[src/rtl/paint_ctrl_gen2.sv]
// Frame-tick command sequencer for the paint canvas: cursor, palette, colour commit, VRAM write.
// Optional macro PAINT_BRUSH2X2_EN turns the single-pixel write into a clipped 2x2 brush.
module paint_ctrl_gen2 #(
  parameter int unsigned X_W      = 5,
  parameter int unsigned Y_W      = 5,
  parameter int unsigned PAL_W    = 3,
  parameter int unsigned PAL_SIZE = 8,
  parameter bit          WRAP     = 1'b1
) (
  input  logic               clk,
  input  logic               rst,
  input  logic               in_init,
  input  logic               key_c,
  input  logic               key_enter,
  input  logic               key_up,
  input  logic               key_down,
  input  logic               key_left,
  input  logic               key_right,
  input  logic               wr_ack,
  output logic [X_W-1:0]     cursor_x,
  output logic [Y_W-1:0]     cursor_y,
  output logic [PAL_W-1:0]   pal_cursor,
  output logic [PAL_W-1:0]   color_idx,
  output logic               pal_mode,
  output logic               wr_req,
  output logic [X_W+Y_W-1:0] wr_addr,
  output logic [PAL_W-1:0]   wr_data,
  output logic               draw_cursor,
  output logic               busy,
  output logic               done
);

  typedef enum logic [2:0] {
    StIdle,
    StDecode,
    StMove,
    StPalMove,
    StChangeColor,
    StPaintReq,
    StDrawCursor,
    StDone
  } state_e;

  localparam logic [X_W-1:0]   XMax    = '1;
  localparam logic [Y_W-1:0]   YMax    = '1;
  localparam logic [X_W-1:0]   XOne    = 1;
  localparam logic [Y_W-1:0]   YOne    = 1;
  localparam logic [PAL_W-1:0] PalOne  = 1;
  localparam logic [PAL_W-1:0] PalLast = PAL_W'(PAL_SIZE - 1);

  state_e           state_q;
  // {c, enter, up, down, left, right}
  logic [5:0]       key_q;
  logic [X_W-1:0]   cursor_x_q;
  logic [Y_W-1:0]   cursor_y_q;
  logic [PAL_W-1:0] pal_cursor_q;
  logic [PAL_W-1:0] color_idx_q;
  logic             pal_mode_q;
  logic             wr_req_q;

  logic             any_dir;
  logic [X_W-1:0]   x_dec, x_inc;
  logic [Y_W-1:0]   y_dec, y_inc;
  logic [PAL_W-1:0] pal_dec, pal_inc;

  always_comb begin
    any_dir = |key_q[3:0];
    x_dec   = (WRAP || cursor_x_q != '0)  ? cursor_x_q - XOne : cursor_x_q;
    x_inc   = (WRAP || cursor_x_q != XMax) ? cursor_x_q + XOne : cursor_x_q;
    y_dec   = (WRAP || cursor_y_q != '0)  ? cursor_y_q - YOne : cursor_y_q;
    y_inc   = (WRAP || cursor_y_q != YMax) ? cursor_y_q + YOne : cursor_y_q;
    pal_dec = (pal_cursor_q == '0)      ? PalLast : pal_cursor_q - PalOne;
    pal_inc = (pal_cursor_q == PalLast) ? '0      : pal_cursor_q + PalOne;
  end

`ifdef PAINT_BRUSH2X2_EN
  // Brush pixel index: bit 0 = x offset, bit 1 = y offset.
  logic [1:0] sub_q;
  logic [1:0] next_sub;
  logic       has_next;

  always_comb begin
    has_next = 1'b0;
    next_sub = sub_q;
    for (int i = 3; i >= 1; i--) begin
      logic [1:0] cand;
      cand = 2'(i);
      if (cand > sub_q && !(cand[0] && cursor_x_q == XMax) && !(cand[1] && cursor_y_q == YMax)) begin
        has_next = 1'b1;
        next_sub = cand;
      end
    end
  end

  assign wr_addr = {cursor_y_q + Y_W'(sub_q[1]), cursor_x_q + X_W'(sub_q[0])};
`else
  assign wr_addr = {cursor_y_q, cursor_x_q};
`endif

  always_ff @(posedge clk) begin
    if (rst) begin
      state_q      <= StIdle;
      key_q        <= '0;
      cursor_x_q   <= '0;
      cursor_y_q   <= '0;
      pal_cursor_q <= '0;
      color_idx_q  <= '0;
      pal_mode_q   <= 1'b0;
      wr_req_q     <= 1'b0;
`ifdef PAINT_BRUSH2X2_EN
      sub_q        <= '0;
`endif
    end else begin
      unique case (state_q)
        StIdle: begin
          if (in_init) begin
            key_q   <= {key_c, key_enter, key_up, key_down, key_left, key_right};
            state_q <= StDecode;
          end
        end
        StDecode: begin
          if (key_q[5]) begin
            pal_mode_q <= ~pal_mode_q;
            state_q    <= StDrawCursor;
          end else if (key_q[4]) begin
            if (pal_mode_q) begin
              state_q <= StChangeColor;
            end else begin
              wr_req_q <= 1'b1;
`ifdef PAINT_BRUSH2X2_EN
              sub_q    <= '0;
`endif
              state_q  <= StPaintReq;
            end
          end else if (any_dir) begin
            state_q <= pal_mode_q ? StPalMove : StMove;
          end else begin
            state_q <= StDrawCursor;
          end
        end
        StMove: begin
          if (key_q[3])      cursor_y_q <= y_dec;
          else if (key_q[2]) cursor_y_q <= y_inc;
          else if (key_q[1]) cursor_x_q <= x_dec;
          else if (key_q[0]) cursor_x_q <= x_inc;
          state_q <= StDrawCursor;
        end
        StPalMove: begin
          // up/down take priority but leave the palette cursor alone
          if (!key_q[3] && !key_q[2]) begin
            if (key_q[1])      pal_cursor_q <= pal_dec;
            else if (key_q[0]) pal_cursor_q <= pal_inc;
          end
          state_q <= StDrawCursor;
        end
        StChangeColor: begin
          color_idx_q <= pal_cursor_q;
          pal_mode_q  <= 1'b0;
          state_q     <= StDrawCursor;
        end
        StPaintReq: begin
`ifdef PAINT_BRUSH2X2_EN
          // Request drops for one cycle between brush pixels so each write is its own handshake.
          if (wr_req_q) begin
            if (wr_ack) begin
              wr_req_q <= 1'b0;
              if (has_next) begin
                sub_q <= next_sub;
              end else begin
                sub_q   <= '0;
                state_q <= StDrawCursor;
              end
            end
          end else begin
            wr_req_q <= 1'b1;
          end
`else
          if (wr_ack) begin
            wr_req_q <= 1'b0;
            state_q  <= StDrawCursor;
          end
`endif
        end
        StDrawCursor: state_q <= StDone;
        StDone:       state_q <= StIdle;
        default:      state_q <= StIdle;
      endcase
    end
  end

  assign cursor_x    = cursor_x_q;
  assign cursor_y    = cursor_y_q;
  assign pal_cursor  = pal_cursor_q;
  assign color_idx   = color_idx_q;
  assign pal_mode    = pal_mode_q;
  assign wr_req      = wr_req_q;
  assign wr_data     = color_idx_q;
  assign draw_cursor = (state_q == StDrawCursor);
  assign busy        = (state_q != StIdle);
  assign done        = (state_q == StDone);

endmodule

[config.mk]
export PLATFORM = asap7
export DESIGN_NAME = paint_ctrl_gen2
export DESIGN_NICKNAME = d
export VERILOG_FILES = /design/src/rtl/paint_ctrl_gen2.sv
export SDC_FILE = /design/constraint.sdc
export NUM_CORES = 1
export LEC_CHECK = 0
export BUFFER_PORTS_ARGS = -buffer_cell BUFx4_ASAP7_75t_R
export CORE_ASPECT_RATIO = 1.75
export CORE_MARGIN = 1.2
export CORE_UTILIZATION = 44
export CORNER = BC
export CTS_BUF_LIST = BUFx4_ASAP7_75t_R
export CTS_CLUSTER_DIAMETER = 20
export DETAILED_ROUTE_END_ITERATION = 10
export PLACE_DENSITY = 0.74
export SETUP_SLACK_MARGIN = 2.0
export SYNTH_ARGS = -nofsm -noshare
export SYNTH_HDL_FRONTEND = slang
export SYNTH_SLANG_ARGS = --single-unit
[constraint.sdc]
# times in ps, capacitances in fF
create_clock -name clk -period 530 [get_ports clk]
set_clock_uncertainty 5 [all_clocks]
set_input_delay 106 -clock clk [delete_from_list [all_inputs] [get_ports clk]]
set_output_delay 106 -clock clk [all_outputs]
set_load 5 [all_outputs]
[asap7_excerpts/config.mk]
# Some lines of asap7/config.mk
# A value set with ?= is a default, which the design's own settings replace.
export DONT_USE_CELLS          = *x1p*_ASAP7* *xp*_ASAP7*
export DONT_USE_CELLS          += SDF* ICG*
export IO_PLACER_H             ?= M4
export IO_PLACER_V             ?= M5
export PLACE_DENSITY ?= 0.60
export MIN_ROUTING_LAYER       ?= M2
export MIN_CLK_ROUTING_LAYER   ?= M4
export MAX_ROUTING_LAYER       ?= M7
[asap7_excerpts/tech.lef]
# Some lines of asap7/lef/asap7_tech_1x_201209.lef
LAYER M2
  TYPE ROUTING ;
  DIRECTION HORIZONTAL ;
  WIDTH 0.018 ;
  PITCH 0.045 0.036 ;
END M2
LAYER M3
  TYPE ROUTING ;
  DIRECTION VERTICAL ;
  PITCH 0.036 ;
  WIDTH 0.018 ;
END M3
LAYER M4
  TYPE ROUTING ;
  DIRECTION HORIZONTAL ;
  PITCH 0.048 ;
  WIDTH 0.024 ;
END M4
LAYER M5
  TYPE ROUTING ;
  DIRECTION VERTICAL ;
  PITCH 0.048 ;
  WIDTH 0.024 ;
END M5
LAYER M6
  TYPE ROUTING ;
  DIRECTION HORIZONTAL ;
  PITCH 0.064 ;
  WIDTH 0.032 ;
END M6
LAYER M7
  TYPE ROUTING ;
  DIRECTION VERTICAL ;
  PITCH 0.064 ;
  WIDTH 0.032 ;
  TYPE ROUTING ;
  DIRECTION VERTICAL ;
END M7
# Some lines of asap7/lef/asap7sc7p5t_28_R_1x_220121a.lef
SITE asap7sc7p5t
  CLASS CORE ;
  SIZE 0.054 BY 0.270 ;
END asap7sc7p5t
[asap7_excerpts/setRC.tcl]
# Some lines of asap7/setRC.tcl
# kohm/um and fF/um, for estimates until the routed wires are extracted.
set_layer_rc -layer M2 -resistance 4.62311E-02 -capacitance 1.84542E-01
set_layer_rc -layer M3 -resistance 3.63251E-02 -capacitance 1.53955E-01
set_layer_rc -layer M4 -resistance 2.03083E-02 -capacitance 1.89434E-01
set_layer_rc -layer M5 -resistance 1.93005E-02 -capacitance 1.71593E-01
set_layer_rc -layer M6 -resistance 1.18619E-02 -capacitance 1.76146E-01
set_layer_rc -layer M7 -resistance 1.25311E-02 -capacitance 1.47030E-01
set_wire_rc -signal -resistance 3.23151E-02 -capacitance 1.73323E-01
set_wire_rc -clock -resistance 5.13971E-02 -capacitance 1.44549E-01
[asap7_excerpts/cells.lib]
/* An excerpt, not the whole library; the values are those that the flow read. It holds, for a
   selection of cell families, the type with the most total area after synthesis of run 1. It also
   covers part of the worst setup path after synthesis of run 1. Delay tables are given for some
   arcs of that path, cut to the rows and columns near its slews and loads. All files have the units
   and conditions of the first. Everything else is left out. */
/* asap7/lib/NLDM/asap7sc7p5t_INVBUF_RVT_FF_nldm_220122.lib.gz */
library (asap7sc7p5t_INVBUF_RVT_FF_nldm_211120) {
  delay_model : table_lookup;
  capacitive_load_unit (1,ff);
  leakage_power_unit : "1pW";
  time_unit : "1ps";
  voltage_unit : "1V";
  nom_temperature : 0;
  nom_voltage : 0.77;
  operating_conditions (PVT_0P77V_0C) {
    process : 1;
    temperature : 0;
    voltage : 0.77;
  }
  lu_table_template (delay_template_7x7_x1) {
    variable_1 : input_net_transition;
    variable_2 : total_output_net_capacitance;
  }
  cell (BUFx2_ASAP7_75t_R) {
    area : 0.0729;
    pin (Y) {
      direction : output;
      function : "A";
      max_capacitance : 92.16;
      timing () {
        related_pin : "A";
        timing_sense : positive_unate;
        timing_type : combinational;
        cell_rise (delay_template_7x7_x1) {
          index_1 ("40, 80");
          index_2 ("2.88, 5.76");
          values ( \
            "23.184, 27.2907", \
            "28.1015, 32.3042" \
          );
        }
      }
    }
    pin (A) {
      direction : input;
      capacitance : 0.577042;
    }
  }
  cell (INVx1_ASAP7_75t_R) {
    area : 0.04374;
    leakage_power () {
      value : 32.6162;
    }
    pin (Y) {
      direction : output;
      function : "!A";
      max_capacitance : 46.08;
      timing () {
        related_pin : "A";
        timing_sense : negative_unate;
        timing_type : combinational;
        cell_rise (delay_template_7x7_x1) {
          index_1 ("20, 40");
          index_2 ("5.76, 11.52");
          values ( \
            "23.6779, 38.7117", \
            "30.6086, 45.8807" \
          );
        }
      }
    }
    pin (A) {
      direction : input;
      capacitance : 0.683716;
    }
  }
}
/* asap7/lib/NLDM/asap7sc7p5t_OA_RVT_FF_nldm_211120.lib.gz */
library (asap7sc7p5t_OA_RVT_FF_nldm_211120) {
  cell (OA211x2_ASAP7_75t_R) {
    area : 0.11664;
    leakage_power () {
      value : 109.87;
    }
    pin (Y) {
      direction : output;
      function : "(A1 * B * C) + (A2 * B * C)";
      max_capacitance : 92.16;
    }
    pin (A1) {
      direction : input;
      capacitance : 0.541166;
    }
    pin (A2) {
      direction : input;
      capacitance : 0.570419;
    }
    pin (B) {
      direction : input;
      capacitance : 0.437017;
    }
    pin (C) {
      direction : input;
      capacitance : 0.447261;
    }
  }
}
/* asap7/lib/NLDM/asap7sc7p5t_SIMPLE_RVT_FF_nldm_211120.lib.gz */
library (asap7sc7p5t_SIMPLE_RVT_FF_nldm_250407) {
  cell (NAND2x1_ASAP7_75t_R) {
    area : 0.08748;
    cell_leakage_power : 73.0228;
    leakage_power () {
      value : 73.0228;
    }
    pin (Y) {
      direction : output;
      function : "(!A) + (!B)";
      max_capacitance : 46.08;
    }
    pin (A) {
      direction : input;
      capacitance : 1.07898;
    }
    pin (B) {
      direction : input;
      capacitance : 1.08055;
    }
  }
}
/* asap7/lib/NLDM/asap7sc7p5t_SEQ_RVT_FF_nldm_220123.lib */
library (asap7sc7p5t_SEQ_RVT_FF_nldm_220123) {
  lu_table_template (delay_template_7x7) {
    variable_1 : input_net_transition;
    variable_2 : total_output_net_capacitance;
  }
  cell (DFFHQNx1_ASAP7_75t_R) {
    area : 0.2916;
    leakage_power () {
      value : 150.698;
    }
    pin (QN) {
      direction : output;
      function : "IQN";
      max_capacitance : 46.08;
      timing () {
        related_pin : "CLK";
        timing_sense : non_unate;
        timing_type : rising_edge;
        cell_fall (delay_template_7x7) {
          index_1 ("5, 10");
          index_2 ("2.88, 5.76");
          values ( \
            "41.5655, 50.4255", \
            "43.095, 51.954" \
          );
        }
      }
    }
    pin (CLK) {
      direction : input;
      capacitance : 0.52201;
    }
    pin (D) {
      direction : input;
      capacitance : 0.62135;
    }
    ff (IQN,IQNN) {
      clocked_on : "CLK";
      next_state : "!D";
    }
  }
}
# Word level (Yosys, flattened, before mapping)
# Index checks and enable logic that the tools add are counted.
[classes] mux=23 n_reduce_logical=19 n_bitwise=3 n_addsub=6 n_eq_ne=14
[ops] op="$mux 3" n=9
[ops] op="$mux 5" n=4
[ops] op="$pmux 3 s6" n=1
[ops] op="$eq 3x3->1 const B" n=5
[ops] op="$ne 2x2->1 const B" n=6
[ops] op="$add 5x1->5 const B" n=2
[ops] op="$sub 5x1->5 const B" n=2
[ops] op="$reduce_and 2->1" n=4
[ops] op="$reduce_bool 2->1" n=4
[ops] op="$mux 1" n=7
[ops] op="$eq 3x2->1 const B" n=2
[ops] op="$logic_not 3->1" n=2
[ops] op="$reduce_and 5->1" n=1
[ops] op="$pmux 1 s2" n=2
[ops] op="$reduce_and 4->1" n=1
[ops] op="$reduce_or 4->1" n=1
[ops] op="$add 3x1->3 const B" n=1
[ops] op="$eq 3x1->1 const B" n=1
[ops] op="$not 1->1" n=3
[ops] op="$reduce_and 3->1" n=1
[ops] op="$reduce_bool 3->1" n=1
[ops] op="$reduce_or 3->1" n=1
[ops] op="$sub 3x1->3 const B" n=1
[ops] op="$logic_not 1->1" n=2
[ops] op="$logic_and 1x1->1" n=1
[word_totals] inputBits=10 wordCells=73 ff_bits=27

# Logic depth before layout (Yosys ltp)
# Gate-level depths: netlist of run 1.
[logic_depth] word_depth=5 mapped_depth=7 mapped_depth_nobuf=6

# Worst setup path before layout of run 1
# No wires, ideal clock.
[synth_path] path_kind="reg2out" start="register cursor_x_q[1] (netlist: cursor_x[1])" end="output port wr_addr[1]" t_arrival_ps=103.5 required_ps=419.0 stages_incl_launch_ff=3 n_path_buf=1 slack_ps=315.5 cell_sequence="DFFHQNx1 INVx1 BUFx2"
[synth_rtl] element="start, declared" line_no="54" rtl="logic [X_W-1:0] cursor_x_q;"
[synth_rtl] element="start signal, assigned" line_no="145" rtl="else if (key_q[0]) cursor_x_q <= x_inc;"
[synth_rtl] element="end, declared" line_no="26" rtl="output logic [X_W+Y_W-1:0] wr_addr,"
# No word-level cell between the ends.

# Final worst setup path of run 1
[layout_path] start="register state_q[0]" end="output port busy"
[layout_between] elab_chain_len=1
[layout_rtl] element="start, declared" line_no="51" rtl="state_e state_q;"
[layout_rtl] element="start signal, assigned" line_no="102" rtl="state_q <= StIdle;"
[layout_rtl] element="start signal, assigned" line_no="118" rtl="state_q <= StDecode;"
[layout_rtl] element="start signal, assigned" line_no="124" rtl="state_q <= StDrawCursor;"
[layout_rtl] element="$reduce_bool 3->1" line_no="199" rtl="assign busy = (state_q != StIdle);"
[layout_rtl] element="end, declared" line_no="29" rtl="output logic busy,"
# No other way between the ends.

# Use of the excerpt's cells after synthesis of run 1
[synth_cells_by_type] cell_type="DFFHQNx1" n=27 total_area_um2=7.873
[synth_cells_by_type] cell_type="OA211x2" n=14 total_area_um2=1.633
[synth_cells_by_type] cell_type="NAND2x1" n=16 total_area_um2=1.400
[synth_cells_by_type] cell_type="INVx1" n=26 total_area_um2=1.137
[synth_cells_by_type] cell_type="BUFx2" n=15 total_area_um2=1.094
[synth_cells_by_type] cell_type="other types (24)" n=93 total_area_um2=10.206
[synth_cells_by_type] cell_type="total" n=191 total_area_um2=23.343

# Slew, load and delay along the worst setup path after synthesis of run 1
# No wires, ideal clock.
[synth_launch] path_kind="reg2out" launch_clock_arrival_ps=0.0
[synth_path_arcs] cell_type="DFFHQNx1" pins="CLK->QN" edge_in_out="rise->fall" input_transition_ps=0.0 fanout=4 load_fF=4.63 arc_delay_ps=45.4
[synth_path_arcs] cell_type="INVx1" pins="A->Y" edge_in_out="fall->rise" input_transition_ps=32.9 fanout=4 load_fF=6.88 arc_delay_ps=31.1
[synth_path_arcs] cell_type="BUFx2" pins="A->Y" edge_in_out="rise->rise" input_transition_ps=46.0 fanout=1 load_fF=5.00 arc_delay_ps=27.0
[synth_path_end] t_arrival_ps=103.5 required_ps=419.0 slack_ps=315.5

==> results.py, run 1 <==
metrics = {
    "power_and_ir_drop": {
        "total_power_of_the_final_layout_uw": 294,
        "cellLeakagePower_nw": 18.7,
        "peakVddDrop_mv": 4.29,
        "power.switching_uw": 110,
        "power.clock.fraction_pct": 13.9,
        "share_of_total_power_in_sequential_cells_pct": 40.6,
        "pwr_density_cell_mw_per_mm2": 10400,
        "comb_power_share_pct": 45.4,
        "power.switching_fraction_pct": 37.6,
        "cellInternalPower_uw": 183,
    },
    "clock_network": {
        "clock_sink_count": 27,
        "clk_latency_worst_skew_pair_ps": 40,
        "cts.path.max_buffers": 2,
        "clock_tree.htree_level_count": 1,
        "ctsHoldBuffers": 0,
        "postCtsSetupRepairBufs": 0,
        "cts_root_buf": "BUFx4",
        "tritoncts.num_buffers": 3,
        "cts.repair.resized": 0,
        "clkTransAtPathRegs_ps": 20,
        "cts_tree": "built",
    },
    "finish": {
        "fill_cells": 291,
        "post_route_cells_drive_above_1_share_pct": 42.4,
        "area_growth_from_synthesis_to_layout_pct": 21.5,
        "post-route-util_pct": 55.0,
        "insertedDiodeCount": 0,
        "mostFrequentLayoutCells": "BUFx4, DFFHQNx1, INVx1, NAND2x1, OA211x2",
        "layout.cells.most_common": "BUFx4",
        "multi_input_comb_area_um2": 12.3,
        "number_of_nets_in_the_final_layout": 230,
        "post-route-cell-area_um2": 28.4,
        "sequential_cell_area_um2": 7.87,
        "layout.cells.non_filler": 287,
    },
    "timing": {
        "final_critical_path_setup_slack_ps": 242,
        "tightest_slew_ps": 119,
        "setup_viol_count_final": 0,
        "final.hold.worst_slack_ps": 42.7,
        "rsz0062_at_grt": "no",
        "sum_of_negative_setup_slack_ps": 0,
        "max_freq_mhz": 3470,
        "layout_min_cycle_time_ps": 288,
        "timing_hold_violations_final": 0,
        "layout_worst_path_cycle_share_pct": 54.4,
        "worst_slew_margin_rel_pct": 62.9,
        "final_max_slew_viol_count": 0,
    },
    "global_routing": {
        "grt_start_max_net_pins": 26,
        "first_global_vias": 1632,
        "grt_overflow_total": 0,
        "grtUsageTotal_pct": 5.51,
        "global_route_wire_length_before_repair_um": 689,
    },
    "drt": {
        "per_cell_routed_wire_length_um": 1.49,
        "drt_first_pass_iters": 2,
        "routed-via-count": 1675,
        "drc": 0,
        "detail-route-antenna-nets": 0,
        "routed_via_density": 5.84,
        "wirelength_um": 428,
        "dr.first_iter.drc_count": 47,
    },
    "synth": {
        "postSynthAreaPerCell_um2": 0.122,
        "netlist.area_leader.share_pct": 33.7,
        "postSynthRegisterBits": 27,
        "seq_area_frac_synth_pct": 33.7,
        "syn_inst": 191,
        "synth_nets": 203,
        "netlist_top_cells_area": "DFFHQNx1, OA211x2, NAND2x1",
        "library_cell_with_the_largest_summed_area_after_synthesis": "DFFHQNx1",
        "post_synthesis_cell_type_count": 29,
        "synth.yosys.warnings": 1,
        "synthesis.area_um2": 23.3,
    },
    "setup_path": {
        "crit_path_start": "state_q[0]$_SDFFE_PP0P_",
        "critical_path_class": "flop to output port",
        "slowest_delay_ps": 62,
        "worstPathCellList": "AND3x1 -> INVx1 -> BUFx4",
        "start_kind": "flop",
        "data_required_time_at_the_worst_endpoint_ps": 419,
        "crit_path_max_fanout": 9,
        "reg2reg_setup_slack_ps": 323,
        "critical_path.reg2reg.startpoint": "key_q[1]$_SDFFE_PP0P_",
        "critical_path.endpoint_type": "output port",
        "slowest_cell_on_crit_path": "DFFHQNx1",
        "cp.arrival_ps": 177,
        "cp.buffers_inverters": 2,
        "critical_path.top_delay_family": "flip-flops",
    },
    "placed_design": {
        "io_buffers": 43,
        "place_hpwl_um": 339,
        "dpl_worst_slack_ps": 283,
        "placed_cells_incl_taps": 283,
        "place_area_um2": 27.9,
        "globalplace.congestion": 0.480,
    },
    "floorplanning": {
        "initial_core_util_pct": 45.3,
        "core_area_um2": 51.5,
        "die_y_um": 12.0,
        "row_count": 35,
        "die-area_um2": 95.1,
        "fp.dieW_um": 7.91,
        "total_i_o_pin_count": 44,
    },
    "status": {
        "outcome": "completed",
    },
    "min_path": {
        "min-delay-start": "pal_cursor[2]$_SDFFE_PP0P_",
        "worst_hold_path_type": "flop to flop",
    },
    "flow_run": {
        "maxCapViolCount": 0,
    },
}
-- worst paths after layout --
path,end,cells after the start
min reg2reg,pal_cursor[2]$_SDFFE_PP0P_,2
max,busy,3
min,pal_cursor[2]$_SDFFE_PP0P_,2
max reg2reg,cursor_x[4]$_SDFFE_PP0P_,5
-- metal layers --
metal	vias up	routed length [µm]	GRT usage [%]
M7	-	0	0
M6	0	0	0
M5	0	22	2.61
M4	25	35	1.75
M3	79	235	12.7
M2	904	134	9.26
M1	667	-	-
-- worst register-to-register path: cells and delay by family (launching register included) --
kind / cells / stage delay, ps
xor gates and xnor gates: 1 / 25
DFF: 1 / 69
and+or+nand+nor: 1 / 23
AOI/OAI and AO/OA: 2 / 40
adders and majority gates: 1 / 44
-- synthesized netlist by cell type (all sizes together) --
library cell,number
XOR2,3
NOR2,2
FA,2
OA211,14
OR5,1
INV,30
BUF,21
NAND2,16
AND5,1
AO21,9
OR4,8
AND4,4
OA21,8
OR3,9
OAI21,4
XNOR2,8
AND2,10
AO22,2
DFFHQN,27
AND3,10
AOI21,2
-- cell type report --
class / count / share of cell area, %
multi-input combinational: 113 / 43.2
sequential: 27 / 27.8
timing repair buffer: 43 / 15.5
clock buffer: 4 / 1.44
tap: 70 / 7.20
inverter: 30 / 4.88
-- sequential cells by signal, summed over array words and instances, names as in the netlist --
| signal | flops |
|---|---|
| color_idx | 3 |
| cursor_x | 5 |
| cursor_y | 5 |
| key_q | 6 |
| pal_cursor | 3 |
| pal_mode | 1 |
| state_q | 3 |
| wr_req | 1 |
-- power groups by stage --
stage | sequential (mW) | clock (mW) | combinational [mW]
3_3_place_gp | 0.123 | 0 | 0.133
3_5_place_dp | 0.122 | 0 | 0.133
6_report | 0.119 | 0.0409 | 0.133
2_1_floorplan | 0.113 | 0 | 0.122
5_1_grt | 0.121 | 0.0432 | 0.139
4_1_cts | 0.119 | 0.0416 | 0.134
-- cell families (layout without fill, tap and decap cells) --
logic type / count (synthesis) / after routing / share of synthesized area, %
AND/OR/NAND/NOR: 61 / 61 / 24.9
buffers and inverters: 51 / 77 / 13.7
AO/OA/AOI/OAI: 39 / 39 / 18.1
flip-flops: 27 / 27 / 33.7
XOR/XNOR: 11 / 11 / 7.81
adder cells (fa/ha/maj): 2 / 2 / 1.75
Power figures use the tool's default switching activity.
==> inputs of run 2 (changes only) <==
--- a/config.mk
+++ b/config.mk
@@ -5,6 +5,7 @@
 export SDC_FILE = /design/constraint.sdc
 export NUM_CORES = 1
 export LEC_CHECK = 0
+export ABC_AREA = 1
 export BUFFER_PORTS_ARGS = -buffer_cell BUFx4_ASAP7_75t_R
 export CORE_ASPECT_RATIO = 1.75
 export CORE_MARGIN = 1.2
@@ -13,7 +14,7 @@
 export CTS_BUF_LIST = BUFx4_ASAP7_75t_R
 export CTS_CLUSTER_DIAMETER = 20
 export DETAILED_ROUTE_END_ITERATION = 10
-export PLACE_DENSITY = 0.74
+export PLACE_DENSITY = 0.75
 export SETUP_SLACK_MARGIN = 2.0
 export SYNTH_ARGS = -nofsm -noshare
 export SYNTH_HDL_FRONTEND = slang
==> constraint.sdc (replaced) <==
# times in ps, capacitances in fF
create_clock -name clk -period 265 [get_ports clk]
set_clock_uncertainty 5 [all_clocks]
set_input_delay 53 -clock clk [delete_from_list [all_inputs] [get_ports clk]]
set_output_delay 53 -clock clk [all_outputs]
set_load 5 [all_outputs]
==> run 2 against run 1 <==
Compared with the run above: final area is 8.2% higher; core utilization is 0.67 points higher; global-route usage decreased by 0.21 points; total power grew to 2.8 times the previous value; largest power group unchanged; highest routed layer unchanged.
==> results.py, run 2 <==
metrics = {
    "global_routing": {
        "first_global_vias": 1732,
        "grtUsageTotal_pct": 5.30,
        "global_route_wire_length_before_repair_um": 710,
        "grt_overflow_total": 0,
        "grt_start_max_net_pins": 17,
    },
    "synth": {
        "postSynthAreaPerCell_um2": 0.123,
        "synth_nets": 220,
        "synthesis.area_um2": 25.6,
        "xor_xnor_share_of_the_synthesized_area_pct": 7.53,
        "synth.yosys.warnings": 1,
        "syn_inst": 208,
        "ys_dominant_reg_cell": "DFFHQNx1",
        "synth_comb_area_leader": "compound AO/OA/AOI/OAI gates",
        "library_cell_with_the_largest_summed_area_after_synthesis": "DFFHQNx1",
        "simple_logic_cell_fraction_of_the_synthesized_area_pct": 17.2,
        "post_synth_fa_ha_maj_area_fraction_pct": 1.60,
        "postSynthRegisterBits": 27,
        "seq_area_frac_synth_pct": 30.8,
        "netlist.area_leader.share_pct": 30.8,
        "synth.most_common_cell": "INVx1",
        "synth.top_cells.by_count": "INVx1, AOI21x1, DFFHQNx1, BUFx2, NAND2x1",
        "synth-compound-area-share_pct": 29.4,
        "post_synthesis_cell_type_count": 31,
        "postSynth.asyncResetShare_pct": 0,
        "netlist_top_cells_area": "DFFHQNx1, AOI21x1, OAI21x1",
    },
    "floorplanning": {
        "die-area_um2": 102,
        "total_i_o_pin_count": 44,
        "initial_core_util_pct": 46.4,
        "row_count": 36,
        "core_area_um2": 55.1,
        "die_y_um": 12.5,
        "fp.dieW_um": 8.16,
    },
    "setup_path": {
        "crit_path_start": "state_q[0]$_SDFFE_PP0P_",
        "slowest_cell_on_crit_path": "DFFHQNx1",
        "critical_path.endpoint_type": "output port",
        "worstPathCellList": "INVx3 -> NOR2x2 -> INVx1 -> BUFx4",
        "data_required_time_at_the_worst_endpoint_ps": 207,
        "critical_path_class": "flop to output port",
        "crit_path_max_fanout": 8,
        "worst-path-stages": 4,
        "critical_path.top_delay_family": "flip-flops",
        "critical_path.reg2reg.startpoint": "key_q[3]$_SDFFE_PP0P_",
        "reg2reg_setup_slack_ps": 80,
        "cp.buffers_inverters": 3,
        "ff2ff_path_depth": 6,
        "slowest_delay_ps": 64,
        "start_kind": "flop",
        "cp.arrival_ps": 174,
        "regToRegEndpoint": "cursor_x[1]$_SDFFE_PP0P_",
    },
    "power_and_ir_drop": {
        "cellLeakagePower_nw": 19.3,
        "comb_power_share_pct": 57.0,
        "pwr_density_cell_mw_per_mm2": 26700,
        "power.switching_uw": 364,
        "power.switching_fraction_pct": 44.4,
        "share_of_total_power_in_sequential_cells_pct": 33.7,
        "total_power_of_the_final_layout_uw": 821,
        "peakVddDrop_mv": 9.86,
        "power.clock.fraction_pct": 9.3,
        "cellInternalPower_uw": 456,
    },
    "clock_network": {
        "clkTransAtPathRegs_ps": 24,
        "clk_latency_worst_skew_pair_ps": 43,
        "cts_tree": "built",
        "ctsHoldBuffers": 0,
        "cts_root_buf": "BUFx4",
        "clock_sink_count": 27,
        "clock_tree.htree_level_count": 1,
        "cts.repair.resized": 0,
        "postCtsSetupRepairBufs": 0,
        "cts.path.max_buffers": 2,
        "tritoncts.num_buffers": 3,
    },
    "min_path": {
        "min-delay-start": "key_left",
        "worst_hold_path_type": "input pin to flop",
        "hold_path_end": "key_q[1]$_SDFFE_PP0P_",
        "whs_path_depth": 3,
    },
    "drt": {
        "routed-via-count": 1689,
        "per_cell_routed_wire_length_um": 1.38,
        "dr_wl_m3_um": 233,
        "dr.first_iter.drc_count": 45,
        "detail-route-antenna-nets": 0,
        "wirelength_um": 421,
        "drt_first_pass_iters": 2,
        "top_layer": "M5",
        "m2_routed_wirelength_after_detailed_routing_um": 138,
        "routed_via_density": 5.52,
        "drc": 0,
        "m4_wirelength_um": 23,
    },
    "timing": {
        "final.hold.worst_slack_ps": 22.8,
        "final_max_slew_viol_count": 0,
        "worst_slew_margin_rel_pct": 69.7,
        "layout_min_cycle_time_ps": 232,
        "max_freq_mhz": 4300,
        "tightest_slew_ps": 96.9,
        "setup_viol_count_final": 0,
        "rsz0062_at_grt": "no",
        "layout_worst_path_cycle_share_pct": 87.7,
        "timing_hold_violations_final": 0,
        "sum_of_negative_setup_slack_ps": 0,
    },
    "placed_design": {
        "io_buffers": 43,
        "place_area_um2": 30.3,
        "place_hpwl_um": 359,
        "globalplace.congestion": 0.490,
    },
    "finish": {
        "post_route_cells_drive_above_1_share_pct": 36.8,
        "layout.cells.most_common": "BUFx4",
        "number_of_nets_in_the_final_layout": 247,
        "post-route-cell-area_um2": 30.7,
        "insertedDiodeCount": 0,
        "area_growth_from_synthesis_to_layout_pct": 20.0,
        "mostFrequentLayoutCells": "BUFx4, INVx1, AOI21x1, DFFHQNx1, NAND2x1",
        "largest-register": "key_q",
        "post-route-util_pct": 55.7,
        "fill_cells": 315,
        "largest_reg_flops": 6,
    },
    "flow_run": {
        "maxCapViolCount": 0,
    },
    "status": {
        "outcome": "completed",
    },
}
==> run 2: changes by cell type after synthesis, sizes merged, moves of 9 or more <==
| cell | previous run | this run |
|---|---|---|
| NOR2 | 2 | 11 |
| OAI21 | 4 | 13 |
| AOI21 | 2 | 28 |
| AND2 | 10 | 1 |
| OA211 | 14 | 3 |
==> run 2: kinds of logic after synthesis <==
family                   count (synthesis)
AND/OR/NAND/NOR                         44
adder cells (fa/ha/maj)                  2
flip-flops                              27
AO/OA/AOI/OAI                           66
XOR/XNOR                                12
buffers and inverters                   57
==> run 2: worst min-delay path, cell delays in order <==
cell	delay [ps]
BUFx4	16
OAI21x1	8
AOI21x1	6
==> run 2: routing by layer <==
metal,global-route usage (%),up-vias
M1,-,704
M2,9.41,890
M3,12.1,67
M4,1.60,28
M5,2.53,0
M6,0,0
M7,0,-
==> run 2: power by group through the flow <==
stage	Clock (mW)	Combinational (mW)	Sequential, mW
2_1_floorplan	0	0.430	0.264
3_3_place_gp	0	0.470	0.284
3_5_place_dp	0	0.472	0.284
4_1_cts	0.0768	0.473	0.277
5_1_grt	0.0808	0.488	0.280
6_report	0.0761	0.468	0.277
==> run 2: area by class of cell <==
| cell class | count | area (µm²) | share of cell area [%] |
|---|---|---|---|
| clock buffers | 3 | 0.306 | 0.998 |
| flip-flops and latches | 27 | 7.87 | 25.7 |
| well taps | 72 | 2.10 | 6.84 |
| inverters | 35 | 1.65 | 5.37 |
| repair buffers | 44 | 4.48 | 14.6 |
| clock inverters | 1 | 0.0583 | 0.190 |
| multi-input cells | 124 | 14.2 | 46.4 |
==> run 2: worst max-delay path by stage <==
stage,end,slack (ps)
2_1_floorplan,busy,97
3_3_place_gp,color_idx[2]$_SDFFE_PP0P_,70
3_5_place_dp,color_idx[2]$_SDFFE_PP0P_,70
4_1_cts,busy,33
5_1_grt,busy,27
6_report,busy,33
==> run 2: per-stage QoR <==
stage / instances / worst slack, ps
3_5_place_dp: 302 / 69.7
4_1_cts: 306 / 33.0
2_1_floorplan: 208 / 96.6
5_1_grt: 306 / 27.1
6_report: 306 / 32.5
3_3_place_gp: 302 / 70.5
==> inputs of run 3 (changes only) <==
--- a/config.mk
+++ b/config.mk
@@ -6,6 +6,7 @@
 export NUM_CORES = 1
 export LEC_CHECK = 0
 export ABC_AREA = 1
+export ABC_CLOCK_PERIOD_IN_PS = 265
 export BUFFER_PORTS_ARGS = -buffer_cell BUFx4_ASAP7_75t_R
 export CORE_ASPECT_RATIO = 1.75
 export CORE_MARGIN = 1.2
==> constraint.sdc (replaced) <==
# times in ps, capacitances in fF
create_clock -name clk -period 265 [get_ports clk]
set_clock_uncertainty 5 [all_clocks]
set_input_delay 39.75 -clock clk [delete_from_list [all_inputs] [get_ports clk]]
set_output_delay 39.75 -clock clk [all_outputs]
set_load 5 [all_outputs]
==> run 3 against run 2 <==
Compared with the run above: combinational power about the same; worst setup slack better by 13 ps; critical path depth unchanged; critical endpoint unchanged; largest power group unchanged; global-route usage up 0.21 points; sequential share of layout area about the same; sequential power about the same; register-to-register slack better by 6 ps; maximum frequency up 6.1%; via count up 0.24%.
==> results.py, run 3 (synthesis gave the netlist of run 2 again) <==
metrics = {
    "clock_network": {
        "cts_root_buf": "BUFx4",
        "cts.repair.resized": 0,
        "postCtsSetupRepairBufs": 0,
        "cts.path.max_buffers": 2,
        "tritoncts.num_buffers": 3,
        "clock_tree.htree_level_count": 1,
        "cts_tree": "built",
        "clk_latency_worst_skew_pair_ps": 41,
        "clkTransAtPathRegs_ps": 21,
        "ctsHoldBuffers": 0,
        "clock_sink_count": 27,
    },
    "timing": {
        "layout_worst_path_cycle_share_pct": 82.6,
        "sum_of_negative_setup_slack_ps": 0,
        "worst_slew_margin_rel_pct": 69.7,
        "tightest_slew_ps": 97.1,
        "max_freq_mhz": 4570,
        "final_max_slew_viol_count": 0,
        "rsz0062_at_grt": "no",
        "layout_min_cycle_time_ps": 219,
        "setup_viol_count_final": 0,
        "timing_hold_violations_final": 0,
        "final.hold.worst_slack_ps": 10.8,
    },
    "drt": {
        "per_cell_routed_wire_length_um": 1.43,
        "drc": 0,
        "m4_wirelength_um": 27,
        "m2_routed_wirelength_after_detailed_routing_um": 145,
        "routed_via_density": 5.53,
        "drt_first_pass_iters": 2,
        "dr_wl_m3_um": 235,
        "detail-route-antenna-nets": 0,
        "wirelength_um": 437,
        "dr.first_iter.drc_count": 21,
        "routed-via-count": 1693,
    },
    "floorplanning": {
        "die-area_um2": 102,
        "die_y_um": 12.5,
        "fp.dieW_um": 8.16,
        "total_i_o_pin_count": 44,
        "core_area_um2": 55.1,
        "initial_core_util_pct": 46.4,
        "row_count": 36,
    },
    "setup_path": {
        "data_required_time_at_the_worst_endpoint_ps": 220,
        "regToRegEndpoint": "cursor_x[1]$_SDFFE_PP0P_",
        "start_kind": "flop",
        "ff2ff_path_depth": 6,
        "critical_path.reg2reg.startpoint": "key_q[3]$_SDFFE_PP0P_",
        "critical_path.endpoint_type": "output port",
        "critical_path_class": "flop to output port",
        "cp.arrival_ps": 174,
        "reg2reg_setup_slack_ps": 85,
        "crit_path_max_fanout": 8,
        "slowest_cell_on_crit_path": "DFFHQNx1",
        "worstPathCellList": "INVx3 -> NOR2x2 -> INVx1 -> BUFx4",
        "slowest_delay_ps": 64,
    },
    "finish": {
        "layout.cells.most_common": "BUFx4",
        "fill_cells": 307,
        "area_growth_from_synthesis_to_layout_pct": 20.2,
        "mostFrequentLayoutCells": "BUFx4, INVx1, AOI21x1, DFFHQNx1, NAND2x1",
        "post-route-cell-area_um2": 30.7,
        "post-route-util_pct": 55.8,
        "largest-register": "key_q",
        "largest_reg_flops": 6,
        "number_of_nets_in_the_final_layout": 247,
        "insertedDiodeCount": 0,
        "post_route_cells_drive_above_1_share_pct": 36.8,
    },
    "power_and_ir_drop": {
        "pwr_density_cell_mw_per_mm2": 26900,
        "cellLeakagePower_nw": 19.3,
        "peakVddDrop_mv": 11.4,
    },
    "placed_design": {
        "place_hpwl_um": 373,
        "globalplace.congestion": 0.478,
        "io_buffers": 43,
        "place_area_um2": 30.3,
    },
    "global_routing": {
        "grt_start_max_net_pins": 17,
        "grt_overflow_total": 0,
        "first_global_vias": 1736,
        "grtUsageTotal_pct": 5.51,
        "global_route_wire_length_before_repair_um": 736,
    },
    "min_path": {
        "min-delay-start": "key_left",
        "hold_path_end": "key_q[1]$_SDFFE_PP0P_",
        "whs_path_depth": 3,
        "worst_hold_path_type": "input pin to flop",
    },
    "flow_run": {
        "maxCapViolCount": 0,
    },
    "status": {
        "outcome": "completed",
    },
}
[run 3: worst max-delay path: cells and delay by family, from the launching register on]
family                 cells  cell delay (ps)
buffers and inverters      3               50
DFF                        1               64
and+or+nand+nor            1               17
[run 3: report_power, final]
group,leakage [nW],switching [mW],internal [mW]
clock,0.304,0.0472,0.0364
sequential,4.42,0.0550,0.221
combinational,14.6,0.262,0.207
[run 3: through the flow]
step / total power, mW / std cells / setup WS (ps)
2_1_floorplan: 0.694 / 208 / 104
3_3_place_gp: 0.753 / 302 / 83.6
3_5_place_dp: 0.755 / 302 / 82.7
4_1_cts: 0.834 / 306 / 46.2
5_1_grt: 0.858 / 306 / 40.2
6_report: 0.828 / 306 / 46.0
[run 3: final cells by class]
| type | instances | area (µm²) | share of cell area [%] |
|---|---|---|---|
| tap | 72 | 2.10 | 6.83 |
| clock buffer | 4 | 0.408 | 1.33 |
| sequential | 27 | 7.87 | 25.6 |
| timing repair buffer | 44 | 4.48 | 14.6 |
| multi-input combinational | 124 | 14.2 | 46.3 |
| inverter | 35 | 1.65 | 5.36 |
[run 3: metal layers]
layer	up-vias	share of wire, %	track usage, %
M2	889	33	9.81
M3	68	54	12.5
M5	0	6.6	2.57
M6	0	0	0
M1	704	-	-
M4	32	6.2	1.80
M7	-	0	0
[run 3: worst max-delay path by stage]
stage / startpoint / to / slack (ps) / cells past startpoint
6_report: state_q[0]$_SDFFE_PP0P_ / busy / 46 / 4
5_1_grt: state_q[0]$_SDFFE_PP0P_ / busy / 40 / 4
3_5_place_dp: rst / color_idx[1]$_SDFFE_PP0P_ / 83 / 3
4_1_cts: state_q[0]$_SDFFE_PP0P_ / busy / 46 / 4
3_3_place_gp: rst / color_idx[2]$_SDFFE_PP0P_ / 84 / 3
2_1_floorplan: key_q[3]$_SDFFE_PP0P_ / cursor_x[0]$_SDFFE_PP0P_ / 104 / 6
